**config.mk**
```make
export PLATFORM = asap7
export DESIGN_NAME = mips_pc_unit
export DESIGN_NICKNAME = d
export VERILOG_FILES = /design/src/rtl/mips_pc_unit.sv
export SDC_FILE = /design/constraint.sdc
export NUM_CORES = 1
export LEC_CHECK = 0
export BUFFER_PORTS_ARGS = -buffer_cell BUFx2_ASAP7_75t_R
export CORE_ASPECT_RATIO = 2
export CORE_MARGIN = 1
export CORE_UTILIZATION = 40
export CORNER = BC
export DETAILED_ROUTE_END_ITERATION = 7
export PLACE_DENSITY = 0.67
export SYNTH_ARGS = -nofsm -noshare
export SYNTH_HDL_FRONTEND = slang
export SYNTH_SLANG_ARGS = --single-unit
```
**constraint.sdc**
```tcl
# times in ps, capacitances in fF
create_clock -name clk -period 270 [get_ports clk]
set_input_delay 27 -clock clk [delete_from_list [all_inputs] [get_ports clk]]
set_output_delay 27 -clock clk [all_outputs]
set_load 2 [all_outputs]
```
**src/rtl/mips_pc_unit.sv**
```systemverilog
// Program-counter stage of the single-cycle MIPS core.
// Holds the PC, produces PC+4, selects the next PC from four sources and
// redirects misaligned control-flow targets to an exception vector after a
// one-cycle TRAP state. A one-cycle BOOT state follows every reset release.
module mips_pc_unit #(
    parameter logic [31:0] RESET_VECTOR = 32'h0000_0000,
    parameter logic [31:0] EXC_VECTOR   = 32'h0000_0080
) (
    input  logic        clk,
    input  logic        rst_n,
    input  logic        Stall,
    input  logic [1:0]  PCSrc,
    input  logic [31:0] BranchTarget,
    input  logic [31:0] JumpTarget,
    input  logic [31:0] RegTarget,
    output logic [31:0] PC,
    output logic [31:0] PCsum,
    output logic        FetchValid,
    output logic        Trap,
    output logic [31:0] EPC,
    output logic [31:0] BadAddr,
    output logic [7:0]  TrapCount
);

    typedef enum logic [1:0] {
        S_BOOT = 2'd0,
        S_RUN  = 2'd1,
        S_TRAP = 2'd2
    } state_t;

    typedef enum logic [1:0] {
        SRC_SEQ    = 2'b00,
        SRC_BRANCH = 2'b01,
        SRC_JUMP   = 2'b10,
        SRC_REG    = 2'b11
    } pc_src_t;

    state_t      state_q, state_d;
    logic [31:0] pc_q, pc_d;
    logic [31:0] epc_q, epc_d;
    logic [31:0] bad_q, bad_d;
    logic [7:0]  cnt_q, cnt_d;
    logic [31:0] candidate;

    // Sequential address; wraps silently at the top of the address space.
    assign PCsum = pc_q + 32'd4;

    // Next-PC source mux.
    always_comb begin
        // NOTE: every always_comb output gets a default first so no path can infer a latch.
        candidate = PCsum;
        case (pc_src_t'(PCSrc))
            SRC_SEQ:    candidate = PCsum;
            SRC_BRANCH: candidate = BranchTarget;
            SRC_JUMP:   candidate = JumpTarget;
            SRC_REG:    candidate = RegTarget;
            default:    candidate = PCsum;
        endcase
    end

    // Next-state logic: hold by default, step only in RUN when not stalled.
    always_comb begin
        state_d = state_q;
        pc_d    = pc_q;
        epc_d   = epc_q;
        bad_d   = bad_q;
        cnt_d   = cnt_q;
        case (state_q)
            S_BOOT: begin
                // Instruction memory settle cycle; inputs are ignored.
                state_d = S_RUN;
            end
            S_RUN: begin
                if (!Stall) begin
                    if (candidate[1:0] == 2'b00) begin
                        pc_d = candidate;
                    end else begin
                        epc_d   = pc_q;
                        bad_d   = candidate;
                        pc_d    = EXC_VECTOR;
                        cnt_d   = (cnt_q == 8'hFF) ? cnt_q : cnt_q + 8'd1;
                        state_d = S_TRAP;
                    end
                end
            end
            S_TRAP: begin
                // PC already holds EXC_VECTOR; handler fetch starts next cycle.
                state_d = S_RUN;
            end
            default: begin
                state_d = S_BOOT;
                pc_d    = RESET_VECTOR;
            end
        endcase
    end

    // State registers with asynchronous reset.
    always_ff @(posedge clk or negedge rst_n) begin
        if (!rst_n) begin
            state_q <= S_BOOT;
            pc_q    <= RESET_VECTOR;
            epc_q   <= 32'd0;
            bad_q   <= 32'd0;
            cnt_q   <= 8'd0;
        end else begin
            // NOTE: non-blocking assignments so every register samples the pre-edge values.
            state_q <= state_d;
            pc_q    <= pc_d;
            epc_q   <= epc_d;
            bad_q   <= bad_d;
            cnt_q   <= cnt_d;
        end
    end

    // Moore outputs decoded from the state.
    assign FetchValid = (state_q == S_RUN);
    assign Trap       = (state_q == S_TRAP);
    assign PC         = pc_q;
    assign EPC        = epc_q;
    assign BadAddr    = bad_q;
    assign TrapCount  = cnt_q;

endmodule
```
==> results.py, run 1 <==
metrics = {
    "power_and_ir_drop": {
        "vdd_ir_drop_max_mv": 7.018,
        "p_leak_nw": 61.90,
        "p_per_area_nw_per_um2": 20780,
    },
    "synthesis": {
        "synth-seq-cells": 102,
        "avgSynthCellArea_sq_um": 0.1355,
        "yosysSeqAreaShare": 0.4430,
        "synth_area_leaders": "DFFASRHQNx1, OA21x2, AO22x1",
        "ys_warn_count": 1,
        "yosys.area.top_type": "DFFASRHQNx1",
        "synth_cell_types": 35,
        "synth_top_cell_area_share": 0.4430,
        "syn_inst": 644,
        "syn_area_sq_um": 87.28,
    },
    "cells_and_area": {
        "multi_input_area_sq_um": 40.36,
        "fin_area_sq_um": 117.2,
        "drive_above_1_share": 0.4711,
        "regArea_sq_um": 38.67,
        "post-route-util": 0.5438,
        "fin_cells": 1156,
        "fin_nets": 1098,
        "area_growth_pct": 34.31,
        "nFillCells": 1228,
        "diodes": 0,
    },
    "grt": {
        "grt_usage": 0.1029,
        "overflow": 0,
        "grt_pass1_wl_mm": 3.701,
        "grt_max_degree": 38,
        "grt_pass1_vias": 6859,
    },
    "outcome": {
        "status": "complete, but fails checks",
        "violations": "negative setup slack",
    },
    "setup_path": {
        "r2r_cells": 9,
        "critPathKind": "reg2out",
        "crit_fanout": 6,
        "critPathCaptureType": "output port",
        "crit_path_start_kind": "flip-flop",
        "arrival_ps": 265,
        "r2r_slack_ps": 19,
        "r2r-start": "PC[6]$_DFFE_PN0P_",
        "reg2reg_to": "PC[22]$_DFFE_PN0P_",
        "required_ps": 243,
        "crit_start": "PC[6]$_DFFE_PN0P_",
    },
    "clocking": {
        "ctsLongestPathBuffers": 2,
        "clock_latency_ps": 51,
        "cts.htree.levels": 3,
        "cts_buffers": 9,
        "clock-sinks": 102,
        "clkTransAtPathRegs_ps": 23,
        "clockRootBuffer": "BUFx4",
        "cts_tree": "built",
    },
    "die": {
        "core.rowCount": 77,
        "dieHeight_um": 22.89,
        "die_area_sq_um": 284.8,
        "core_area_sq_um": 215.6,
        "start_util": 0.4049,
        "die_x_um": 12.44,
        "ioPinCount": 239,
    },
    "routing": {
        "wl_per_cell_um": 2.099,
        "drtIter0Drc": 131,
        "firstDrtPassIters": 4,
        "detail-route-antenna-nets": 0,
        "drc": 0,
        "via_count": 7360,
        "drt-vias-per-instance": 6.367,
        "wirelength_mm": 2.427,
    },
    "sta": {
        "finalCriticalPeriod_ps": 292.1,
        "finClkSkew_ps": 3.887,
        "slew_viol_final": 0,
        "setup_viol": 21,
        "max_freq_mhz": 3424,
        "rsz0062_at_grt": "true",
        "tightest_slew_ps": 143.6,
        "hold_violations": 0,
        "worst_slack_ps": -22.09,
        "post-route-period-util": 1.082,
        "slew_headroom": 0.5514,
        "whs_ps": 5.521,
    },
    "min_path": {
        "worstHoldStart": "JumpTarget[5]",
        "holdPathStages": 3,
        "hold_end": "PC[5]$_DFFE_PN0P_",
        "hold_path_class": "in2reg",
    },
    "place": {
        "numPortBuffers": 232,
        "dpl_cell_area_sq_um": 113.1,
        "dp_cells": 1122,
        "gp_congestion": 0.5459,
        "dpl.hpwl_mm": 1.886,
    },
    "flow_run": {
        "maxCapViolations": 0,
    },
}
-- layout make-up --
cell class                 instances  area share
tie                              108     0.04030
inverter                         109     0.04104
multi-input combinational        383      0.3443
tap                              154     0.03831
clock buffer                      12     0.01194
sequential                       102      0.3299
clock inverter                     4    0.002985
timing repair buffer             284      0.1913
-- cells in the final DEF, fill, tap and decap left out, types with 2 or more instances in the layout --
cell type	netlist	layout
TIELOx1	1	6
AO221x1	2	2
NOR3x1	4	4
OR5x2	1	2
BUFx3	2	53
INVx1	109	107
NOR2x1	7	5
OR4x1	14	14
AO22x2	3	3
OA211x2	3	3
OR2x2	22	22
INVx4	0	2
AO31x2	2	2
OR5x1	3	2
XNOR2x1	2	2
TIEHIx1	1	102
AND2x2	51	50
OR3x2	2	3
NAND2x1	37	37
XNOR2x2	13	13
AO22x1	45	45
DFFASRHQNx1	102	102
INVx3	0	2
AO21x1	64	64
NOR2x2	0	2
BUFx4	0	9
OA21x2	59	59
AOI21x1	7	7
AO222x2	6	6
OAI21x1	13	13
BUFx2	45	219
OR3x1	15	14
AND3x1	3	3
BUFx6f	1	13
-- worst max-delay path, stage by stage (launching register included) --
cell and delay, ps:
DFFASRHQNx1 45, OR5x2 43, OR5x2 47, BUFx6f 19, OR4x1 29, AOI21x1 12
BUFx3 16
-- where the power goes --
part           switching [W]  internal, W  leakage [nW]
Sequential          0.000105     0.000804          11.7
Combinational       0.000594     0.000598          48.8
Clock               0.000198     0.000136          1.37
Total               0.000898      0.00154          61.9
-- cell usage after synthesis --
library cell and n:
AO222x2 6, NOR2x1 7, OA211x2 3, OR4x2 1
AO221x1 2, OR3x2 2, OA21x2 59, NOR3x1 4
OA22x2 1, BUFx2 45, AOI21x1 7, INVx1 109
AND3x1 3, AO22x2 3, XNOR2x2 13, OR4x1 14
TIELOx1 1, AO31x2 2, TIEHIx1 1, XNOR2x1 2
OAI21x1 13, BUFx6f 1, AO22x1 45, DFFASRHQNx1 102
OR5x1 3, OR3x4 1, XOR2x2 1, NAND2x1 37
OR2x2 22, OAI22x1 1, AO21x1 64, OR5x2 1
OR3x1 15, BUFx3 2, AND2x2 51
-- layer usage --
| metal | up-vias | wire length (um) | track usage |
|---|---|---|---|
| M6 | 0 | 0 | 0 |
| M2 | 3993 | 866 | 0.2301 |
| M7 | - | 0 | 0 |
| M5 | 0 | 81 | 0.02753 |
| M1 | 2723 | - | - |
| M3 | 559 | 1109 | 0.1946 |
| M4 | 85 | 370 | 0.05800 |
-- how the worst max path moves through the flow --
stage	slack, ps	cells past startpoint	to
after floorplan	19	6	PC[31]$_DFFE_PN0P_
after global placement	16	8	TrapCount[0]$_DFFE_PN0P_
after detailed placement	12	8	TrapCount[0]$_DFFE_PN0P_
after CTS	-25	6	PCsum[21]
after global routing	-30	6	PCsum[21]
final	-22	6	PCsum[21]
-- sequential cells by signal, indices dropped and copies added (netlist names) --
name / count
BadAddr: 32
EPC: 30
PC: 30
TrapCount: 8
state_q: 2
-- repair_timing --
action,in CTS,in global routing
setup buffers,15,2
hold buffers,1,0
hold endpoints to repair,3,0
setup endpoints to repair,21,22
pin swaps,18,10
resized for setup,24,4
-- kinds of logic after synthesis --
logic type | after synthesis | synth area share
compound gates | 206 | 0.2606
flops | 102 | 0.4430
simple gates | 161 | 0.1697
other cells | 2 | 0.001002
xor+xnor | 16 | 0.02974
buf+inv | 157 | 0.09589
-- through the flow --
step	setup TNS, ps	worst slack (ps)	total power [W]
3_3_place_gp	0	15.56	0.002092
6_report	-304.2	-22.09	0.002435
4_1_cts	-359.5	-24.90	0.002447
2_1_floorplan	0	18.74	0.001681
3_5_place_dp	0	11.57	0.002100
5_1_grt	-487.5	-29.83	0.002526
No activity file was read; power rests on OpenSTA's default activity.
==> run 2, diff against run 1 <==
Settings changed: HOLD_SLACK_MARGIN from default to 12.0.
==> results.py, run 2 (synthesized netlist as in run 1, its figures left out) <==
metrics = {
    "grt": {
        "grt_max_degree": 38,
        "grt_pass1_wl_mm": 3.743,
        "overflow": 0,
        "grt_usage": 0.1040,
        "grt_pass1_vias": 6972,
    },
    "sta": {
        "finalCriticalPeriod_ps": 292.9,
        "finClkSkew_ps": 4.108,
        "slew_headroom": 0.6341,
        "worst_slack_ps": -22.90,
        "tightest_slew_ps": 117.1,
        "slew_viol_final": 0,
        "setup-tns-final_ps": -317.5,
        "setup_viol": 21,
        "rsz0062_at_grt": "true",
        "hold_violations": 0,
        "max_freq_mhz": 3414,
        "post-route-period-util": 1.085,
    },
    "power_and_ir_drop": {
        "vdd_ir_drop_max_mv": 7.019,
        "p_leak_nw": 62.86,
        "p_per_area_nw_per_um2": 20580,
    },
    "routing": {
        "drtIter0Drc": 160,
        "dr_wl_m3_mm": 1.124,
        "wl_m4_um": 379,
        "via_count": 7495,
        "drt-vias-per-instance": 6.368,
        "firstDrtPassIters": 4,
        "drc": 0,
        "m2_length_um": 862,
        "wirelength_mm": 2.449,
        "detail-route-antenna-nets": 0,
        "wl_per_cell_um": 2.081,
    },
    "setup_path": {
        "crit_path_start_kind": "flip-flop",
        "critPathKind": "reg2out",
        "required_ps": 243,
        "cp_common_cell": "OR5x2",
        "cpPeakStageDelay_ps": 47,
        "crit_slowest_cell": "OR5x2",
        "critPathTopFamily": "simple AND/OR/NAND/NOR gates",
        "critPathCaptureType": "output port",
        "path_buf_inv": 2,
        "arrival_ps": 266,
        "crit_fanout": 6,
        "crit_chain": "OR5x2 -> OR5x2 -> BUFx6f -> OR4x1 -> AOI21x1 -> BUFx3",
    },
    "die": {
        "ioPinCount": 239,
        "start_util": 0.4049,
        "core.rowCount": 77,
        "core_area_sq_um": 215.6,
        "dieHeight_um": 22.89,
        "die_x_um": 12.44,
        "die_area_sq_um": 284.8,
    },
    "clocking": {
        "clock-sinks": 102,
        "clock_latency_ps": 52,
        "cts.htree.levels": 3,
        "clkTransAtPathRegs_ps": 23,
        "clockRootBuffer": "BUFx4",
        "cts_buffers": 9,
        "ctsLongestPathBuffers": 2,
        "cts_tree": "built",
    },
    "cells_and_area": {
        "fin_nets": 1119,
        "layout_commonest_cell": "BUFx2",
        "fin_cells": 1177,
        "diodes": 0,
        "drive_above_1_share": 0.4819,
        "layout_common_cells": "BUFx2, INVx1, DFFASRHQNx1, TIEHIx1, AO21x1",
        "area_growth_pct": 36.07,
        "largest_reg_flops": 32,
    },
    "outcome": {
        "status": "complete, but fails checks",
        "violations": "negative setup slack",
    },
    "flow_run": {
        "maxCapViolations": 0,
    },
    "place": {
        "dp_cells": 1122,
        "gp_congestion": 0.5459,
        "dpl.hpwl_mm": 1.886,
        "numPortBuffers": 232,
    },
    "min_path": {
        "hold_path_class": "in2reg",
    },
}
## run 2: changes by cell type in the layout (fill, tap and decap cells not counted)
| cell | change |
|---|---|
| BUFx2 | +21 |
## run 2: area by class of cell
cell class                      instances  area, sq um
Fill cell                            1207        96.80
Multi-Input combinational cell        383        40.36
Sequential cell                       102        38.67
Timing Repair Buffer                  305        23.95
Inverter                              109        4.811
Tie cell                              108        4.724
Tap cell                              154        4.491
Clock buffer                           12        1.400
Clock inverter                          4       0.3499
## run 2: timing repair
action	in CTS	in global routing
hold endpoints to repair	52	1
setup endpoints to repair	21	22
resized for setup	24	4
setup buffers	15	2
hold buffers	21	1
pin swaps	18	10
gates cloned	0	0
## run 2: worst register-to-register path, stage delays in order (launching register included)
cell,delay (ps)
DFFASRHQNx1,45
OR5x2,43
OR5x2,47
BUFx6f,21
BUFx6f,12
NOR2x2,8
OA21x2,20
BUFx3,13
AO21x1,12
AO22x1,17
## run 2: path summary, 6_finish.rpt
path                                              from                endpoint  cells after the start  slack [ps]
worst min-delay path                    JumpTarget[30]      PC[30]$_DFFE_PN0P_                      4          15
max in group asynchronous                        rst_n      EPC[5]$_DFFE_PN0P_                      4         190
worst max register to register       PC[6]$_DFFE_PN0P_      PC[22]$_DFFE_PN0P_                      9          18
worst min register to register  BadAddr[2]$_DFFE_PN0P_  BadAddr[2]$_DFFE_PN0P_                      1          39
min in group asynchronous                        rst_n      PC[16]$_DFFE_PN0P_                      3          17
worst max-delay path                 PC[6]$_DFFE_PN0P_               PCsum[21]                      6         -23
## run 2: stage by stage
step | utilization | hold WS, ps | total power, W | setup WS [ps] | area [sq um]
after floorplan | - | 10.10 | 0.001681 | 18.74 | 91.91
after global placement | 0.5245 | 38.15 | 0.002092 | 15.56 | 113.1
after detailed placement | 0.5245 | 38.35 | 0.002100 | 11.57 | 113.1
after CTS | 0.5489 | 12.27 | 0.002455 | -24.90 | 118.3
after global routing | 0.5509 | 12.13 | 0.002534 | -29.83 | 118.8
final | 0.5509 | 14.84 | 0.002444 | -22.90 | 118.8
## run 2: per-layer routing
| layer | vias to the layer above | global-route usage | share of wire |
|---|---|---|---|
| M1 | 2765 | - | - |
| M2 | 4057 | 0.2317 | 0.35 |
| M3 | 592 | 0.1982 | 0.46 |
| M4 | 81 | 0.05729 | 0.15 |
| M5 | 0 | 0.02809 | 0.033 |
| M6 | 0 | 0 | 0 |
| M7 | - | 0 | 0 |
## run 2: report_power, final
group	switching (W)	internal, W	leakage (nW)	total [W]
Sequential	0.000106	0.000804	11.7	0.000910
Clock	0.000199	0.000136	1.37	0.000335
Combinational	0.000596	0.000603	49.8	0.00120
Total	0.000900	0.00154	62.9	0.00244
==> run 3, diff against run 2 <==
Settings changed: SETUP_SLACK_MARGIN from default to 15.0.
==> results.py, run 3 (synthesized netlist as in run 1, its figures left out) <==
metrics = {
    "place": {
        "numPortBuffers": 232,
        "gp_congestion": 0.5459,
        "pre_cts_ws_ps": 11.57,
        "dpl.hpwl_mm": 1.886,
    },
    "power_and_ir_drop": {
        "p_comb_frac": 0.491,
        "p_sw_frac": 0.3685,
        "power.internal_w": 0.001543,
        "finalPower_w": 0.002444,
        "p_switching_w": 0.0009007,
        "p_leak_nw": 62.89,
        "pwr-share-seq": 0.372,
        "vdd_ir_drop_max_mv": 7.018,
        "p_per_area_nw_per_um2": 20580,
        "p_clk_frac": 0.137,
    },
    "setup_path": {
        "required_ps": 243,
        "arrival_ps": 266,
        "cp_common_cell": "OR5x2",
        "crit_chain": "OR5x2 -> OR5x2 -> BUFx6f -> OR4x1 -> AOI21x1 -> BUFx3",
        "crit_slowest_cell": "OR5x2",
        "path_buf_inv": 2,
        "critPathTopFamily": "simple AND/OR/NAND/NOR gates",
        "crit_fanout": 6,
        "critPathKind": "reg2out",
        "r2r_slack_ps": 18,
        "critPathCaptureType": "output port",
        "cpPeakStageDelay_ps": 47,
        "crit_path_start_kind": "flip-flop",
    },
    "grt": {
        "grt_pass1_wl_mm": 3.743,
        "grt_usage": 0.1040,
        "overflow": 0,
        "grt_max_degree": 38,
        "grt_pass1_vias": 6972,
    },
    "outcome": {
        "status": "complete, but fails checks",
        "violations": "negative setup slack",
    },
    "clocking": {
        "clkTransAtPathRegs_ps": 23,
        "clockRootBuffer": "BUFx4",
        "cts_tree": "built",
        "cts_buffers": 9,
        "clock_latency_ps": 52,
        "clock-sinks": 102,
        "ctsLongestPathBuffers": 2,
        "cts.htree.levels": 3,
    },
    "cells_and_area": {
        "layout_commonest_cell": "BUFx2",
        "drive_above_1_share": 0.4819,
        "area_growth_pct": 36.08,
        "layout_common_cells": "BUFx2, INVx1, DFFASRHQNx1, TIEHIx1, AO21x1",
        "nFillCells": 1206,
        "largest_reg_flops": 32,
        "diodes": 0,
        "post-route-util": 0.5510,
        "fin_nets": 1119,
    },
    "routing": {
        "wl_per_cell_um": 2.082,
        "detail-route-antenna-nets": 0,
        "firstDrtPassIters": 4,
        "wirelength_mm": 2.450,
        "drc": 0,
        "via_count": 7469,
        "drtIter0Drc": 166,
        "wl_m4_um": 375,
        "top_layer": "M5",
        "m2_length_um": 867,
        "drt-vias-per-instance": 6.346,
        "dr_wl_m3_mm": 1.124,
    },
    "sta": {
        "rsz0062_at_grt": "true",
        "max_freq_mhz": 3414,
        "worst_slack_ps": -22.91,
        "finClkSkew_ps": 4.095,
        "finalCriticalPeriod_ps": 292.9,
        "post-route-period-util": 1.085,
        "slew_headroom": 0.6341,
        "setup_viol": 21,
        "tightest_slew_ps": 117.1,
        "slew_viol_final": 0,
        "hold_violations": 0,
    },
    "die": {
        "dieHeight_um": 22.89,
        "die_area_sq_um": 284.8,
        "core.rowCount": 77,
        "start_util": 0.4049,
        "core_area_sq_um": 215.6,
        "ioPinCount": 239,
        "die_x_um": 12.44,
    },
    "flow_run": {
        "maxCapViolations": 0,
    },
    "min_path": {
        "hold_path_class": "in2reg",
    },
}
[run 3: changes by cell type in the layout (fill, tap and decap cells not counted)]
cell	change
BUFx3	-1
BUFx4	+1
[run 3: path summary, 6_finish.rpt]
| kind | startpoint | cells past startpoint | end |
|---|---|---|---|
| min in group asynchronous | rst_n | 3 | PC[16]$_DFFE_PN0P_ |
| max reg2reg | PC[5]$_DFFE_PN0P_ | 9 | PC[22]$_DFFE_PN0P_ |
| max in group asynchronous | rst_n | 4 | EPC[11]$_DFFE_PN0P_ |
| min reg2reg | BadAddr[2]$_DFFE_PN0P_ | 1 | BadAddr[2]$_DFFE_PN0P_ |
| max | PC[5]$_DFFE_PN0P_ | 6 | PCsum[21] |
| min | JumpTarget[30] | 4 | PC[30]$_DFFE_PN0P_ |
[run 3: tightest hold or removal path, cell delays in order]
cell and delay (ps):
BUFx2 10, AO22x1 17, AO22x1 15, AO31x2 9
[run 3: cell type report]
| class | count | area, sq um | share of cell area |
|---|---|---|---|
| multi-input combinational | 383 | 40.36 | 0.3398 |
| sequential | 102 | 38.67 | 0.3256 |
| timing repair buffer | 305 | 23.97 | 0.2018 |
| inverter | 109 | 4.811 | 0.04051 |
| tie | 108 | 4.724 | 0.03977 |
| tap | 154 | 4.491 | 0.03781 |
| clock buffer | 12 | 1.400 | 0.01178 |
| clock inverter | 4 | 0.3499 | 0.002946 |
[run 3: per-stage QoR]
| step | setup TNS, ps | instances | instance area [sq um] | hold slack, ps |
|---|---|---|---|---|
| 3_3_place_gp | 0 | 1122 | 113.1 | 38.15 |
| 4_1_cts | -359.6 | 1174 | 118.3 | 12.27 |
| 2_1_floorplan | 0 | 750 | 91.91 | 10.10 |
| 3_5_place_dp | 0 | 1122 | 113.1 | 38.35 |
| 6_report | -318.9 | 1177 | 118.8 | 14.85 |
| 5_1_grt | -487.5 | 1177 | 118.8 | 12.13 |
[run 3: repair_timing]
item                                   in CTS  in global routing
hold buffers                               21                  1
setup buffers                              15                  2
pin swaps                                  19                  9
setup endpoints to repair                  23                 25
gates cloned                                0                  0
endpoints found under the hold margin      52                  1
gates resized for setup                    24                  5
[run 3: routing by layer]
metal  vias up  GRT usage
M1        2765          -
M2        4039     0.2317
M3         584     0.1982
M4          81    0.05729
M5           0    0.02809
M6           0          0
M7           -          0
[run 3: power groups by stage]
stage	clock network, W	registers (W)	logic [W]
global route	0.000355	0.000920	0.00126
floorplan	0	0.000922	0.000759
detailed placement	0	0.000926	0.00117
finish	0.000335	0.000910	0.00120
CTS	0.000340	0.000910	0.00121
global placement	0	0.000924	0.00117
